File: config.mk
export PLATFORM = ihp-sg13g2
export DESIGN_NAME = feature_map_collector
export DESIGN_NICKNAME = d
export VERILOG_FILES = /design/src/rtl/feature_map_collector.sv
export SDC_FILE = /design/constraint.sdc
export NUM_CORES = 1
export LEC_CHECK = 0
export BUFFER_PORTS_ARGS = -buffer_cell sg13g2_buf_4
export CAP_MARGIN = 20
export CORE_ASPECT_RATIO = 2
export CORE_MARGIN = 20
export CORE_UTILIZATION = 60
export CTS_CLUSTER_SIZE = 8
export DETAILED_ROUTE_END_ITERATION = 8
export GPL_ROUTABILITY_DRIVEN = 0
export PLACE_DENSITY = 0.83
export SYNTH_ARGS = -nofsm -noshare
export SYNTH_HDL_FRONTEND = slang
export SYNTH_SLANG_ARGS = --single-unit
File: constraint.sdc
create_clock -name clk -period 4.3 [get_ports clk]
set_clock_uncertainty 0.1 [all_clocks]
set_input_delay 0.645 -clock clk [delete_from_list [all_inputs] [get_ports clk]]
set_output_delay 0.645 -clock clk [all_outputs]
set_load 0.03 [all_outputs]
File: src/rtl/feature_map_collector.sv
// feature_map_collector: gathers NUM_POS two-filter position results into a frame buffer,
// then drains the frame as a ready/valid byte stream.
module feature_map_collector #(
  parameter int NUM_POS = 36,
  parameter int DATA_W  = 8
) (
  input  logic              clk,
  input  logic              reset,
  input  logic              in_valid,
  input  logic [DATA_W-1:0] in_data_0,
  input  logic [DATA_W-1:0] in_data_1,
  input  logic              out_ready,
  output logic              out_valid,
  output logic [DATA_W-1:0] out_data,
  output logic              out_last,
  output logic              frame_done,
  output logic              busy,
  output logic              overflow
);
  localparam int WC_W = $clog2(NUM_POS + 1);
  localparam int RP_W = $clog2(2 * NUM_POS);
  localparam logic [WC_W-1:0] LAST_POS = WC_W'(NUM_POS - 1);
  localparam logic [RP_W-1:0] LAST_BYTE = RP_W'(2 * NUM_POS - 1);
  typedef enum logic {COLLECT, DRAIN} state_t;
  state_t state_q, state_d;
  logic [WC_W-1:0] wr_cnt_q, wr_cnt_d;
  logic [RP_W-1:0] rd_ptr_q, rd_ptr_d, wr_addr;
  logic frame_done_q, frame_done_d, overflow_q, overflow_d, wr_en, xfer;
  logic [DATA_W-1:0] mem_q [0:2*NUM_POS-1];
  always_comb begin
    wr_en = !reset && state_q == COLLECT && in_valid;
    xfer = state_q == DRAIN && out_ready;
    wr_addr = RP_W'(wr_cnt_q) << 1;
    wr_cnt_d = wr_en ? (wr_cnt_q == LAST_POS ? '0 : wr_cnt_q + 1'b1) : wr_cnt_q;
    rd_ptr_d = xfer ? (rd_ptr_q == LAST_BYTE ? '0 : rd_ptr_q + 1'b1) : rd_ptr_q;
    state_d = (wr_en && wr_cnt_q == LAST_POS) ? DRAIN :
              (xfer && rd_ptr_q == LAST_BYTE) ? COLLECT : state_q;
    frame_done_d = xfer && rd_ptr_q == LAST_BYTE;
    overflow_d = overflow_q || (state_q == DRAIN && in_valid);
  end
  always_ff @(posedge clk or posedge reset) begin
    if (reset) begin
      state_q      <= COLLECT;
      wr_cnt_q     <= '0;
      rd_ptr_q     <= '0;
      frame_done_q <= 1'b0;
      overflow_q   <= 1'b0;
    end else begin
      state_q      <= state_d;
      wr_cnt_q     <= wr_cnt_d;
      rd_ptr_q     <= rd_ptr_d;
      frame_done_q <= frame_done_d;
      overflow_q   <= overflow_d;
    end
  end
  // Frame storage is deliberately left out of reset; only the pointers are cleared.
  always_ff @(posedge clk) begin
    if (wr_en) begin
      mem_q[wr_addr]                   <= in_data_0;
      mem_q[{wr_addr[RP_W-1:1], 1'b1}] <= in_data_1;
    end
  end
  assign out_valid  = state_q == DRAIN;
  assign busy       = state_q == DRAIN;
  assign out_last   = state_q == DRAIN && rd_ptr_q == LAST_BYTE;
  assign out_data   = out_valid ? mem_q[rd_ptr_q] : '0;
  assign frame_done = frame_done_q;
  assign overflow   = overflow_q;
endmodule

======== After elaboration in Yosys (flattened, before gate mapping) ========
Memories as Yosys holds them, arrays and structs flattened.
Cells that the tools add are included.
storage, ports and cells
  bits in registers ....................... 16
  bits in writable memories ............... 576
  bits of input ports ..................... 20
  word-level logic and storage cells ...... 28
  memories ................................ 1
operators by class
  $add $sub $neg .......................... 2
  equal/unequal tests ..................... 2
  muxes and demuxes ....................... 7
  bitwise logic cells ..................... 1
  reduce and logical (&&, ||, !) cells .... 10
memories
  memory  depth  width  rd ports  clocked after memory_dff  wr ports  line  RTL
  mem_q   72     8      1         0                         2         29    logic [DATA_W-1:0] mem_q [0:2*NUM_POS-1];
operators by type and width
  cell                                          number
  two-way mux 8 bit                             1
  adder 7 x 1 -> 7 bit (second input constant)  1
  equality test 7 bit (second input constant)   1
  logical AND 1 bit                             7
  two-way mux 7 bit                             1
  adder 6 x 1 -> 6 bit (second input constant)  1
  equality test 6 bit (second input constant)   1
  two-way mux 6 bit                             1
  two-way mux 1 bit                             4
  nonzero test 2 bit                            1
  logical NOT 1 bit                             1
  logical OR 1 bit                              1
  NOT 1 bit                                     1

======== Logic depth before layout (Yosys ltp) ========
Gate-level depths: netlist (run 1).
  word-level depth ........................ 5
  mapped depth ............................ 11

======== Least setup slack after synthesis (run 1) ========
No wires, ideal clock.
  kind .................................... register -> output
  start point ............................. reg rd_ptr_q[0]
  end point ............................... out out_data[0]
  arrival time ............................ 1.295 ns
  data required time ...................... 3.555 ns
  slack ................................... 2.260 ns
  cell stages (with the launch flop) ...... 8
  cell sequence ........................... dfrbpq_1 -> buf_8 -> buf_8 -> buf_4 -> mux4_1 -> mux4_1 -> a22oi_1 -> nand3_1
between the ends
  cells in the longest elaborated chain, start to end .. 2
RTL lines
  what                    line  RTL
  from (decl)             27    logic [RP_W-1:0] rd_ptr_q, rd_ptr_d, wr_addr;
  from (signal assigned)  51    rd_ptr_q <= rd_ptr_d;
  memory (72 x 8 bit)     -
  two-way mux 8 bit       66    assign out_data = out_valid ? mem_q[rd_ptr_q] : '0;
  to (decl)               14    output logic [DATA_W-1:0] out_data,
Every way passes these cells.

======== Worst setup path after layout (run 1) ========
  start point ............................. reg rd_ptr_q[0]
  end point ............................... out out_data[5]
Same word-level chain as after synthesis.

==> impl_metrics.prom, run 1 <==
# TYPE chip_impl_metric gauge
chip_impl_metric{name="vias_per_cell",unit=""} 6.68
chip_impl_metric{name="cts_hold_repair.buffers",unit=""} 0
chip_impl_metric{name="synth_top_area_share",unit="%"} 56.6
chip_impl_metric{name="die_h",unit="um"} 453
chip_impl_metric{name="netlist_area_before_placement",unit="sq um"} 51200
chip_impl_metric{name="number_of_global_route_vias_before_repair",unit=""} 17600
chip_impl_metric{name="cp_data_arrival_time",unit="ns"} 2.52
chip_impl_info{name="synth.top_cells.by_area",value="dfrbpq_1 (57%), mux2_1 (21%), mux4_1 (11%)"} 1
chip_impl_metric{name="final_util",unit="%"} 69.9
chip_impl_metric{name="io_buffers",unit=""} 32
chip_impl_metric{name="netSwitchingFraction",unit="%"} 18.7
chip_impl_metric{name="warnings_from_yosys",unit=""} 1
chip_impl_metric{name="power.static_leakage",unit="nW"} 2030
chip_impl_info{name="status",value="finished with violations"} 1
chip_impl_metric{name="timing.max_slew.rel_slack",unit="%"} 75.7
chip_impl_metric{name="postSynthCellCount",unit=""} 1828
chip_impl_metric{name="route.detailed.drc",unit=""} 0
chip_impl_info{name="path_class",value="register to output pin"} 1
chip_impl_info{name="worstSetupStartpointType",value="register"} 1
chip_impl_metric{name="slew_violations",unit=""} 0
chip_impl_metric{name="wirelength",unit="mm"} 98.9
chip_impl_info{name="clock_tree.root_cell",value="buf_16"} 1
chip_impl_metric{name="grt_start_max_net_pins",unit=""} 17
chip_impl_metric{name="setup-violations-final",unit=""} 0
chip_impl_info{name="crit_slowest_cell",value="buf_1"} 1
chip_impl_metric{name="cts.path.max_buffers",unit=""} 3
chip_impl_metric{name="track_usage",unit="%"} 11.6
chip_impl_metric{name="power-per-cell-area",unit="nW/um^2"} 260
chip_impl_info{name="crit_path_cell_trace",value="buf_4 > buf_1 > buf_1 > mux4_1 > nand2_1 > nand2_1 > a221oi_1 > nor3_1 > buf_4"} 1
chip_impl_metric{name="globalRouteOverflowTotal",unit=""} 0
chip_impl_metric{name="vdd_ir_max",unit="uV"} 4290
chip_impl_info{name="synth_top_area_cell",value="dfrbpq_1"} 1
chip_impl_info{name="timing.hold.worst.class",value="register to register"} 1
chip_impl_info{name="timing.critical_path.to_type",value="output pin"} 1
chip_impl_metric{name="rows",unit=""} 108
chip_impl_metric{name="layout.nets",unit=""} 2559
chip_impl_info{name="most_common_cell_after_layout_fill_and_taps_aside",value="mux2_1"} 1
chip_impl_metric{name="cts.htree.levels",unit=""} 4
chip_impl_metric{name="diodes",unit=""} 0
chip_impl_metric{name="start_util",unit="%"} 60.8
chip_impl_metric{name="power.internal",unit="mW"} 12.5
chip_impl_metric{name="clk_transition_reported_paths",unit="ns"} 0.02
chip_impl_metric{name="num_io_pins",unit=""} 33
chip_impl_metric{name="finalHoldViolations",unit=""} 0
chip_impl_metric{name="syn-mean-instance-area",unit="sq um"} 28.0
chip_impl_metric{name="detailedPlacementHpwl",unit="mm"} 74.9
chip_impl_metric{name="area_growth_syn_to_layout",unit="%"} 14.9
chip_impl_metric{name="layout-drive-gt1-share",unit="%"} 6.65
chip_impl_metric{name="synth-seq-area-share",unit="%"} 56.6
chip_impl_metric{name="pwr-share-clk",unit="%"} 32.1
chip_impl_metric{name="die_x",unit="um"} 247
chip_impl_info{name="tritoncts",value="built"} 1
chip_impl_metric{name="fin_setup_tns",unit="ns"} 0
chip_impl_metric{name="fp.dieArea",unit="sq um"} 112000
chip_impl_metric{name="grt_pass1_wl",unit="mm"} 145
chip_impl_metric{name="filler_cell_count",unit=""} 3329
chip_impl_metric{name="hold-worst-slack",unit="ns"} 0.198
chip_impl_info{name="violations",value="fanout limit"} 1
chip_impl_metric{name="dr.pass1.iters",unit=""} 4
chip_impl_metric{name="critical_path_buf_inv_count",unit=""} 4
chip_impl_metric{name="tightest_slew",unit="ns"} 0.610
chip_impl_metric{name="post_synth_num_cell_types",unit=""} 39
chip_impl_metric{name="well_tap_count",unit=""} 0
chip_impl_metric{name="final_period_minus_worst_setup_slack",unit="ns"} 3.27
chip_impl_info{name="ys.flop_type",value="dfrbpq_1"} 1
chip_impl_metric{name="crit_fanout",unit=""} 8
chip_impl_metric{name="crit_required",unit="ns"} 3.56
chip_impl_metric{name="worstSkewPairLatency",unit="ns"} 0.32
chip_impl_metric{name="cts_setup_buffers",unit=""} 0
chip_impl_metric{name="total_switching_power",unit="mW"} 2.87
chip_impl_metric{name="period_share",unit="%"} 76.0
chip_impl_info{name="rsz0062_at_grt",value="no"} 1
chip_impl_metric{name="antenna_found_initial",unit=""} 0
chip_impl_metric{name="power_frac_comb",unit="%"} 18.6
chip_impl_metric{name="route.detailed.wl_per_inst",unit="um"} 38.9
chip_impl_info{name="layout.cells.most_common_list",value="mux2_1 (607), dfrbpq_1 (592), tiehi (576)"} 1
chip_impl_info{name="kind_of_cell_adding_the_most_delay_to_the_critical_path",value="buffers and inverters"} 1
chip_impl_metric{name="synth_seq_cells",unit=""} 592
chip_impl_metric{name="max-cap-violations",unit=""} 0
chip_impl_metric{name="report.power.total",unit="mW"} 15.3
chip_impl_metric{name="area_of_the_core",unit="sq um"} 84300
chip_impl_metric{name="power.share.sequential",unit="%"} 49.3
chip_impl_metric{name="fanout_violations",unit=""} 1
chip_impl_metric{name="clock_sink_count",unit=""} 592
chip_impl_metric{name="via_count",unit=""} 17000
chip_impl_metric{name="postRouteAntennaNets",unit=""} 0
chip_impl_metric{name="cp_slowest_stage_delay",unit="ns"} 0.40
chip_impl_metric{name="cts_repair_resize_count",unit=""} 0
chip_impl_metric{name="cts_inserted_buffers",unit=""} 91
chip_impl_metric{name="clock.fmax",unit="GHz"} 0.306
chip_impl_metric{name="drtIter0Drc",unit=""} 1197
worst reg2reg max path, stage by stage (launching register included):
cell and delay, ns:
dfrbpq_1 0.18, buf_1 0.27, inv_16 0.06, and3_2 0.23
and2_1 0.21, nor2b_1 0.54, buf_1 0.29, buf_1 0.25
mux2_1 0.22
sequential cells by signal, indices dropped and copies added, names as in the netlist:
register	flops
mem_q	576
rd_ptr_q	7
wr_cnt_q	6
busy	1
frame_done	1
overflow	1
kinds of logic (layout without fill, tap and decap cells):
family          after synthesis  in the layout  synth area share, %
compound gates               71             71                 1.46
xor+xnor                     11             11                0.312
buf+inv                     230            370                 6.19
flops                       592            592                 56.6
mux                         754            754                 32.4
other cells                   1            576               0.0142
simple gates                169            169                 3.06
cell usage after synthesis, types with 3 or more instances:
library cell	n
mux2_1	607
dfrbpq_1	592
mux4_1	146
buf_1	74
buf_4	69
nand2_1	56
buf_8	47
nor2_1	24
a21oi_1	22
o21ai_1	19
buf_2	17
a22oi_1	16
nand3_1	16
nand2b_1	14
a221oi_1	13
and2_1	12
nor3_2	12
inv_1	11
nand2_2	8
xnor2_1	8
buf_16	5
inv_2	5
nand4_1	5
nor3_1	5
nor2b_1	4
nor4_2	3
xor2_1	3
worst paths after layout:
check                                 start      endpoint  slack [ns]  cells after the start
worst max-delay path            rd_ptr_q[0]   out_data[5]        1.03                      9
worst min-delay path               overflow      overflow        0.20                      1
worst max register to register         busy  mem_q[24][4]        1.83                      8
worst min register to register     overflow      overflow        0.20                      1
max in group asynchronous             reset    frame_done        3.03                      4
min in group asynchronous             reset   rd_ptr_q[4]        0.45                      2
layer usage:
layer	track usage (%)	up-vias	wire, um
Metal1	-	8165	-
Metal2	33.3	8266	58500
Metal3	14.4	544	35100
Metal4	0.870	10	5340
Metal5	0	-	64
power by group through the flow:
stage / sequential, mW / clock [mW] / combinational [mW]
after floorplan: 7.58 / 0 / 2.42
after global placement: 7.61 / 0 / 2.81
after detailed placement: 7.61 / 0 / 2.82
after CTS: 7.55 / 4.92 / 2.83
after global routing: 7.55 / 5.11 / 2.96
final: 7.55 / 4.92 / 2.85
per-stage QoR:
stage	std cells	cell area (sq um)	setup WS (ns)
after detailed placement	2446	54500	1.33
after global routing	2543	58900	0.740
after CTS	2543	58900	0.926
after global placement	2446	54500	1.31
after floorplan	2403	55400	2.26
final	2543	58900	1.03
final cells by class:
cell class                 instances  area (sq um)  area share (%)
clock buffer                      97          4400            7.47
multi-input combinational       1005         19100            32.4
timing repair buffer             255          2100            3.56
inverter                          18           142           0.240
sequential                       592         29000            49.2
tie                              576          4180            7.10
No activity file was read; power rests on OpenSTA's default activity.
==> run 2: changes to the inputs <==
==> constraint.sdc (replaced) <==
create_clock -name clk -period 3.21 [get_ports clk]
set_clock_uncertainty 0.1 [all_clocks]
set_input_delay 0.4815 -clock clk [delete_from_list [all_inputs] [get_ports clk]]
set_output_delay 0.4815 -clock clk [all_outputs]
set_load 0.03 [all_outputs]
==> run 2 against run 1 <==
Against the previous run: critical path type unchanged; count of clock-buffer cells in the layout is the same; largest power group unchanged; final cell count grew 0.75%; sequential share of layout area shrank 0.18 points; critical path depth grew 1; the flow still finishes with violations (fanout limit); setup slack lost 0.67 ns; non-clock buffer count grew 19; worst hold slack gained 0.016 ns.
==> impl_metrics.prom, run 2 (same netlist as run 1, synthesis figures left out) <==
# TYPE chip_impl_metric gauge
chip_impl_info{name="status",value="finished with violations"} 1
chip_impl_info{name="violations",value="fanout limit"} 1
chip_impl_info{name="most_common_cell_after_layout_fill_and_taps_aside",value="mux2_1"} 1
chip_impl_metric{name="cts_hold_repair.buffers",unit=""} 0
chip_impl_metric{name="cp_data_arrival_time",unit="ns"} 2.26
chip_impl_metric{name="layout.nets",unit=""} 2578
chip_impl_info{name="crit_path_cell_trace",value="buf_4 > buf_2 > buf_2 > mux4_1 > nand2b_1 > o21ai_1 > a21oi_1 > nor2_1 > nor3_1 > buf_4"} 1
chip_impl_metric{name="final_util",unit="%"} 70.2
chip_impl_metric{name="detailedPlacementHpwl",unit="mm"} 75.4
chip_impl_metric{name="cts_inserted_buffers",unit=""} 91
chip_impl_metric{name="dr.pass1.iters",unit=""} 5
chip_impl_metric{name="cts_setup_buffers",unit=""} 0
chip_impl_metric{name="globalRouteOverflowTotal",unit=""} 0
chip_impl_metric{name="report.power.total",unit="mW"} 20.6
chip_impl_metric{name="period_share",unit="%"} 88.6
chip_impl_metric{name="crit_required",unit="ns"} 2.63
chip_impl_metric{name="hold_path_depth",unit=""} 1
chip_impl_metric{name="cts.htree.levels",unit=""} 4
chip_impl_info{name="crit_slowest_cell",value="dfrbpq_1"} 1
chip_impl_info{name="tritoncts",value="built"} 1
chip_impl_info{name="path_class",value="register to output pin"} 1
chip_impl_metric{name="setup.reg_to_reg.worst_slack",unit="ns"} 1.02
chip_impl_info{name="route.top_layer_used",value="Metal5"} 1
chip_impl_metric{name="postLayoutCellArea",unit="sq um"} 59100
chip_impl_info{name="clock_tree.root_cell",value="buf_16"} 1
chip_impl_info{name="reg2reg_from",value="busy"} 1
chip_impl_metric{name="rows",unit=""} 108
chip_impl_info{name="rsz0062_at_grt",value="no"} 1
chip_impl_info{name="layout.cells.most_common_list",value="mux2_1 (607), dfrbpq_1 (592), tiehi (576)"} 1
chip_impl_metric{name="reg2reg_depth",unit=""} 7
chip_impl_metric{name="clock.fmax",unit="GHz"} 0.351
chip_impl_info{name="timing.rr.end",value="mem_q[14][5]"} 1
chip_impl_metric{name="max-cap-violations",unit=""} 0
chip_impl_metric{name="layout-drive-gt1-share",unit="%"} 7.30
chip_impl_info{name="worstSetupStartpointType",value="register"} 1
chip_impl_metric{name="cts_repair_resize_count",unit=""} 0
chip_impl_metric{name="tightest_slew",unit="ns"} 0.565
chip_impl_info{name="timing.hold.worst_endpoint",value="mem_q[8][3]"} 1
chip_impl_metric{name="final_period_minus_worst_setup_slack",unit="ns"} 2.85
chip_impl_info{name="registers.top_by_ff_count",value="mem_q"} 1
chip_impl_metric{name="power-per-cell-area",unit="nW/um^2"} 348
chip_impl_metric{name="area_growth_syn_to_layout",unit="%"} 15.3
chip_impl_metric{name="fanout_violations",unit=""} 1
chip_impl_info{name="kind_of_cell_adding_the_most_delay_to_the_critical_path",value="buffers and inverters"} 1
chip_impl_metric{name="final-instance-count-excl-fill",unit=""} 2562
chip_impl_metric{name="dp_cells",unit=""} 2465
chip_impl_metric{name="vdd_ir_max",unit="uV"} 7500
chip_impl_metric{name="route.detailed.drc",unit=""} 0
chip_impl_metric{name="wl_metal4",unit="mm"} 6.81
chip_impl_metric{name="route.layer.metal2.wl",unit="mm"} 56.8
chip_impl_metric{name="largest_register_ff_count",unit=""} 576
chip_impl_metric{name="cts.path.max_buffers",unit=""} 3
chip_impl_metric{name="timing.max_slew.rel_slack",unit="%"} 77.4
chip_impl_metric{name="worstSkewPairLatency",unit="ns"} 0.33
chip_impl_info{name="holdCritStartpoint",value="mem_q[8][3]"} 1
chip_impl_metric{name="fp.dieArea",unit="sq um"} 112000
chip_impl_metric{name="antenna_found_initial",unit=""} 0
chip_impl_metric{name="vias_per_cell",unit=""} 6.61
chip_impl_metric{name="die_h",unit="um"} 453
chip_impl_metric{name="via_count",unit=""} 16900
chip_impl_metric{name="finalHoldViolations",unit=""} 0
chip_impl_metric{name="number_of_global_route_vias_before_repair",unit=""} 17700
chip_impl_metric{name="wl_metal3",unit="mm"} 34.9
chip_impl_metric{name="grt_start_max_net_pins",unit=""} 17
chip_impl_metric{name="cp_slowest_stage_delay",unit="ns"} 0.31
chip_impl_metric{name="diodes",unit=""} 0
chip_impl_metric{name="start_util",unit="%"} 60.8
chip_impl_metric{name="route.detailed.wl_per_inst",unit="um"} 38.5
chip_impl_metric{name="well_tap_count",unit=""} 0
chip_impl_metric{name="track_usage",unit="%"} 11.6
chip_impl_info{name="timing.hold.worst.class",value="register to register"} 1
chip_impl_metric{name="filler_cell_count",unit=""} 3288
chip_impl_metric{name="drtIter0Drc",unit=""} 1064
chip_impl_metric{name="placedInstanceArea",unit="sq um"} 54700
chip_impl_info{name="layout_top_registers",value="mem_q (576), rd_ptr_q (7), wr_cnt_q (6)"} 1
chip_impl_metric{name="crit_fanout",unit=""} 8
chip_impl_metric{name="die_x",unit="um"} 247
chip_impl_metric{name="clk_transition_reported_paths",unit="ns"} 0.02
chip_impl_metric{name="power.static_leakage",unit="nW"} 2030
chip_impl_metric{name="num_io_pins",unit=""} 33
chip_impl_metric{name="wirelength",unit="mm"} 98.5
chip_impl_metric{name="postRouteAntennaNets",unit=""} 0
chip_impl_metric{name="grt_pass1_wl",unit="mm"} 146
chip_impl_metric{name="slew_violations",unit=""} 0
chip_impl_metric{name="critical_path_buf_inv_count",unit=""} 4
chip_impl_info{name="timing.critical_path.to_type",value="output pin"} 1
chip_impl_metric{name="clock_sink_count",unit=""} 592
chip_impl_metric{name="area_of_the_core",unit="sq um"} 84300
chip_impl_metric{name="io_buffers",unit=""} 32
chip_impl_metric{name="fin_setup_tns",unit="ns"} 0
chip_impl_metric{name="setup-violations-final",unit=""} 0
chip_impl_info{name="worst_setup_path_startpoint",value="rd_ptr_q[0]"} 1
-- run 2: cell count changes in the layout (fill, tap and decap cells not counted) --
cell | before | now
buf_2 | 5 | 16
buf_4 | 33 | 39
buf_1 | 217 | 218
buf_8 | 0 | 1
-- run 2: worst max-delay path by stage --
stage	cells past startpoint	slack (ns)	endpoint
after floorplan	7	1.33	out_data[0]
after global placement	10	0.72	out_data[5]
after detailed placement	10	0.69	out_data[5]
after CTS	10	0.30	out_data[5]
after global routing	10	0.18	out_data[5]
final	10	0.36	out_data[5]
-- run 2: where the power goes --
group	switching [mW]	total, mW	internal, mW
sequential	0.0626	10.1	10.1
combinational	1.62	3.90	2.28
clock	2.19	6.58	4.38
-- run 2: final cells by class --
type                    count  area (sq um)  share of cell area [%]
clock buffers              97          4400                    7.44
inverters                  18           142                   0.239
multi-input cells        1005         19100                    32.3
tie cells                 576          4180                    7.07
flip-flops and latches    592         29000                    49.1
repair buffers            274          2320                    3.92
-- run 2: through the flow --
step | setup slack [ns] | hold WS [ns]
2_1_floorplan | 1.33 | 0.198
3_3_place_gp | 0.719 | 0.200
3_5_place_dp | 0.689 | 0.210
4_1_cts | 0.296 | 0.199
5_1_grt | 0.180 | 0.189
6_report | 0.365 | 0.214
-- run 2: metal layers --
metal,up-vias,track usage (%)
Metal1,8198,-
Metal2,8136,32.6
Metal4,4,1.80
Metal5,-,0
Metal3,587,14.3
-- run 2: worst reg2reg max path, stage delays in order, from the launching register on --
cell and delay (ns):
dfrbpq_1 0.17, buf_1 0.26, inv_16 0.07, and3_2 0.25, nand4_1 0.31, nor4_2 0.45, buf_2 0.27, mux2_1 0.19
==> run 3: changes to the inputs <==
--- a/config.mk
+++ b/config.mk
@@ -9,11 +9,12 @@
 export CAP_MARGIN = 20
 export CORE_ASPECT_RATIO = 2
 export CORE_MARGIN = 20
-export CORE_UTILIZATION = 60
+export CORE_UTILIZATION = 30
 export CTS_CLUSTER_SIZE = 8
 export DETAILED_ROUTE_END_ITERATION = 8
 export GPL_ROUTABILITY_DRIVEN = 0
-export PLACE_DENSITY = 0.83
+export MAX_ROUTING_LAYER = Metal4
+export PLACE_DENSITY = 0.48
 export SYNTH_ARGS = -nofsm -noshare
 export SYNTH_HDL_FRONTEND = slang
 export SYNTH_SLANG_ARGS = --single-unit
==> run 3 against run 2 <==
Against the previous run: core utilization is 35 points lower; the flow still finishes with violations (fanout limit); sequential share of layout area hardly changed; first-iteration DRC count decreased by 28%; critical endpoint unchanged.
==> impl_metrics.prom, run 3 (same netlist as run 1, synthesis figures left out) <==
# TYPE chip_impl_metric gauge
chip_impl_info{name="status",value="finished with violations"} 1
chip_impl_info{name="violations",value="fanout limit"} 1
chip_impl_metric{name="cp_slowest_stage_delay",unit="ns"} 0.30
chip_impl_metric{name="tightest_slew",unit="ns"} 0.654
chip_impl_metric{name="cp_data_arrival_time",unit="ns"} 2.27
chip_impl_metric{name="area_growth_syn_to_layout",unit="%"} 15.5
chip_impl_metric{name="start_util",unit="%"} 30.4
chip_impl_info{name="most_common_cell_after_layout_fill_and_taps_aside",value="mux2_1"} 1
chip_impl_metric{name="filler_cell_count",unit=""} 10300
chip_impl_info{name="layout_top_registers",value="mem_q (576), rd_ptr_q (7), wr_cnt_q (6)"} 1
chip_impl_metric{name="cts.htree.levels",unit=""} 4
chip_impl_metric{name="setup-violations-final",unit=""} 0
chip_impl_metric{name="wl_metal4",unit="mm"} 2.01
chip_impl_metric{name="die_x",unit="um"} 332
chip_impl_metric{name="hold_path_depth",unit=""} 1
chip_impl_metric{name="period_share",unit="%"} 89.0
chip_impl_metric{name="io_buffers",unit=""} 32
chip_impl_metric{name="finalHoldViolations",unit=""} 0
chip_impl_metric{name="slew_violations",unit=""} 0
chip_impl_metric{name="route.detailed.wl_per_inst",unit="um"} 40.5
chip_impl_info{name="timing.critical_path.to_type",value="output pin"} 1
chip_impl_metric{name="layout-drive-gt1-share",unit="%"} 7.83
chip_impl_metric{name="drtIter0Drc",unit=""} 761
chip_impl_metric{name="num_io_pins",unit=""} 33
chip_impl_metric{name="via_count",unit=""} 15900
chip_impl_metric{name="track_usage",unit="%"} 9.08
chip_impl_metric{name="dr.pass1.iters",unit=""} 5
chip_impl_metric{name="clock_sink_count",unit=""} 592
chip_impl_metric{name="timing.max_slew.rel_slack",unit="%"} 73.9
chip_impl_info{name="path_common_cell",value="buf_1"} 1
chip_impl_metric{name="fanout_violations",unit=""} 1
chip_impl_metric{name="vdd_ir_max",unit="uV"} 19300
chip_impl_info{name="kind_of_cell_adding_the_most_delay_to_the_critical_path",value="buffers and inverters"} 1
chip_impl_metric{name="crit_fanout",unit=""} 8
chip_impl_info{name="tritoncts",value="built"} 1
chip_impl_metric{name="fp.dieArea",unit="sq um"} 207000
chip_impl_info{name="crit_slowest_cell",value="dfrbpq_2"} 1
chip_impl_info{name="timing.hold.worst.class",value="register to register"} 1
chip_impl_info{name="layout.cells.most_common_list",value="mux2_1 (607), dfrbpq_1 (591), tiehi (576)"} 1
chip_impl_metric{name="final_period_minus_worst_setup_slack",unit="ns"} 2.86
chip_impl_metric{name="grt_pass1_wl",unit="mm"} 151
chip_impl_metric{name="area_of_the_core",unit="sq um"} 169000
chip_impl_metric{name="clock.fmax",unit="GHz"} 0.350
chip_impl_metric{name="globalRouteOverflowTotal",unit=""} 0
chip_impl_info{name="rsz0062_at_grt",value="no"} 1
chip_impl_metric{name="antenna_found_initial",unit=""} 0
chip_impl_metric{name="wirelength",unit="mm"} 104
chip_impl_metric{name="vias_per_cell",unit=""} 6.20
chip_impl_info{name="route.top_layer_used",value="Metal4"} 1
chip_impl_info{name="crit_path_cell_trace",value="buf_2 > buf_1 > buf_1 > mux4_1 > a22oi_1 > a21oi_1 > nor2_1 > nor3_1 > buf_4"} 1
chip_impl_metric{name="detailedPlacementHpwl",unit="mm"} 81.3
chip_impl_metric{name="power-per-cell-area",unit="nW/um^2"} 350
chip_impl_info{name="clock_tree.root_cell",value="buf_16"} 1
chip_impl_info{name="worstSetupStartpointType",value="register"} 1
chip_impl_metric{name="layout.nets",unit=""} 2583
chip_impl_metric{name="diodes",unit=""} 0
chip_impl_metric{name="largest_register_ff_count",unit=""} 576
chip_impl_metric{name="grt_start_max_net_pins",unit=""} 17
chip_impl_metric{name="max-cap-violations",unit=""} 0
chip_impl_metric{name="cts_inserted_buffers",unit=""} 91
chip_impl_metric{name="cts.path.max_buffers",unit=""} 3
chip_impl_metric{name="well_tap_count",unit=""} 0
chip_impl_metric{name="clk_transition_reported_paths",unit="ns"} 0.03
chip_impl_metric{name="reg2reg_depth",unit=""} 8
chip_impl_info{name="path_class",value="register to output pin"} 1
chip_impl_metric{name="worstSkewPairLatency",unit="ns"} 0.34
chip_impl_metric{name="power.static_leakage",unit="nW"} 7220
chip_impl_metric{name="wl_metal3",unit="mm"} 37.0
chip_impl_metric{name="route.layer.metal2.wl",unit="mm"} 65.0
chip_impl_info{name="registers.top_by_ff_count",value="mem_q"} 1
chip_impl_metric{name="report.power.total",unit="mW"} 20.7
chip_impl_metric{name="postRouteAntennaNets",unit=""} 0
chip_impl_metric{name="rows",unit=""} 153
chip_impl_metric{name="route.detailed.drc",unit=""} 0
chip_impl_metric{name="die_h",unit="um"} 625
chip_impl_metric{name="post-route-worst-setup-slack",unit="ns"} 0.354
chip_impl_metric{name="critical_path_buf_inv_count",unit=""} 4
chip_impl_metric{name="critical_path_cell_count",unit=""} 9
chip_impl_metric{name="crit_required",unit="ns"} 2.63
chip_impl_metric{name="number_of_global_route_vias_before_repair",unit=""} 17600
chip_impl_metric{name="cts_hold_repair.buffers",unit=""} 0
chip_impl_metric{name="fin_setup_tns",unit="ns"} 0
chip_impl_metric{name="dp_worst_setup_slack",unit="ns"} 0.519
run 3: path summary, 6_finish.rpt:
kind                             start            to  slack, ns
max in group asynchronous        reset   rd_ptr_q[4]       2.34
min                           overflow      overflow       0.19
max reg2reg                       busy  mem_q[15][4]       0.97
min in group asynchronous        reset   rd_ptr_q[2]       0.33
max                        rd_ptr_q[2]   out_data[5]       0.35
min reg2reg                   overflow      overflow       0.19
run 3: area by class of cell:
cell class                 instances  area (sq um)  share of cell area, %
sequential                       592         29000                   49.0
multi-input combinational       1005         19100                   32.2
tie                              576          4180                   7.06
inverter                          18           142                  0.239
timing repair buffer             279          2380                   4.02
clock buffer                      97          4400                   7.44
run 3: stage by stage:
step                util, %  std cells  cell area [sq um]  hold slack [ns]
floorplan                 -       2403              55400            0.198
global placement       32.5       2470              54800            0.180
detailed placement     32.5       2470              54800            0.184
CTS                    35.1       2567              59200            0.125
global route           35.1       2567              59200            0.125
finish                 35.1       2567              59200            0.188
run 3: what timing repair did:
action	CTS	global route
endpoints found under the setup margin	0	3
setup buffers	0	0
endpoints found under the hold margin	0	0
resized for setup	0	1
run 3: routing by layer:
metal,GRT usage [%],vias to the layer above
Metal1,-,8203
Metal4,0.274,0
Metal2,18.7,7530
Metal5,-,-
Metal3,8.42,171
run 3: power by group:
group	switching, mW	total, mW	internal [mW]
Sequential	0.0683	10.1	10.1
Clock	2.30	6.69	4.39
Combinational	1.61	3.89	2.29
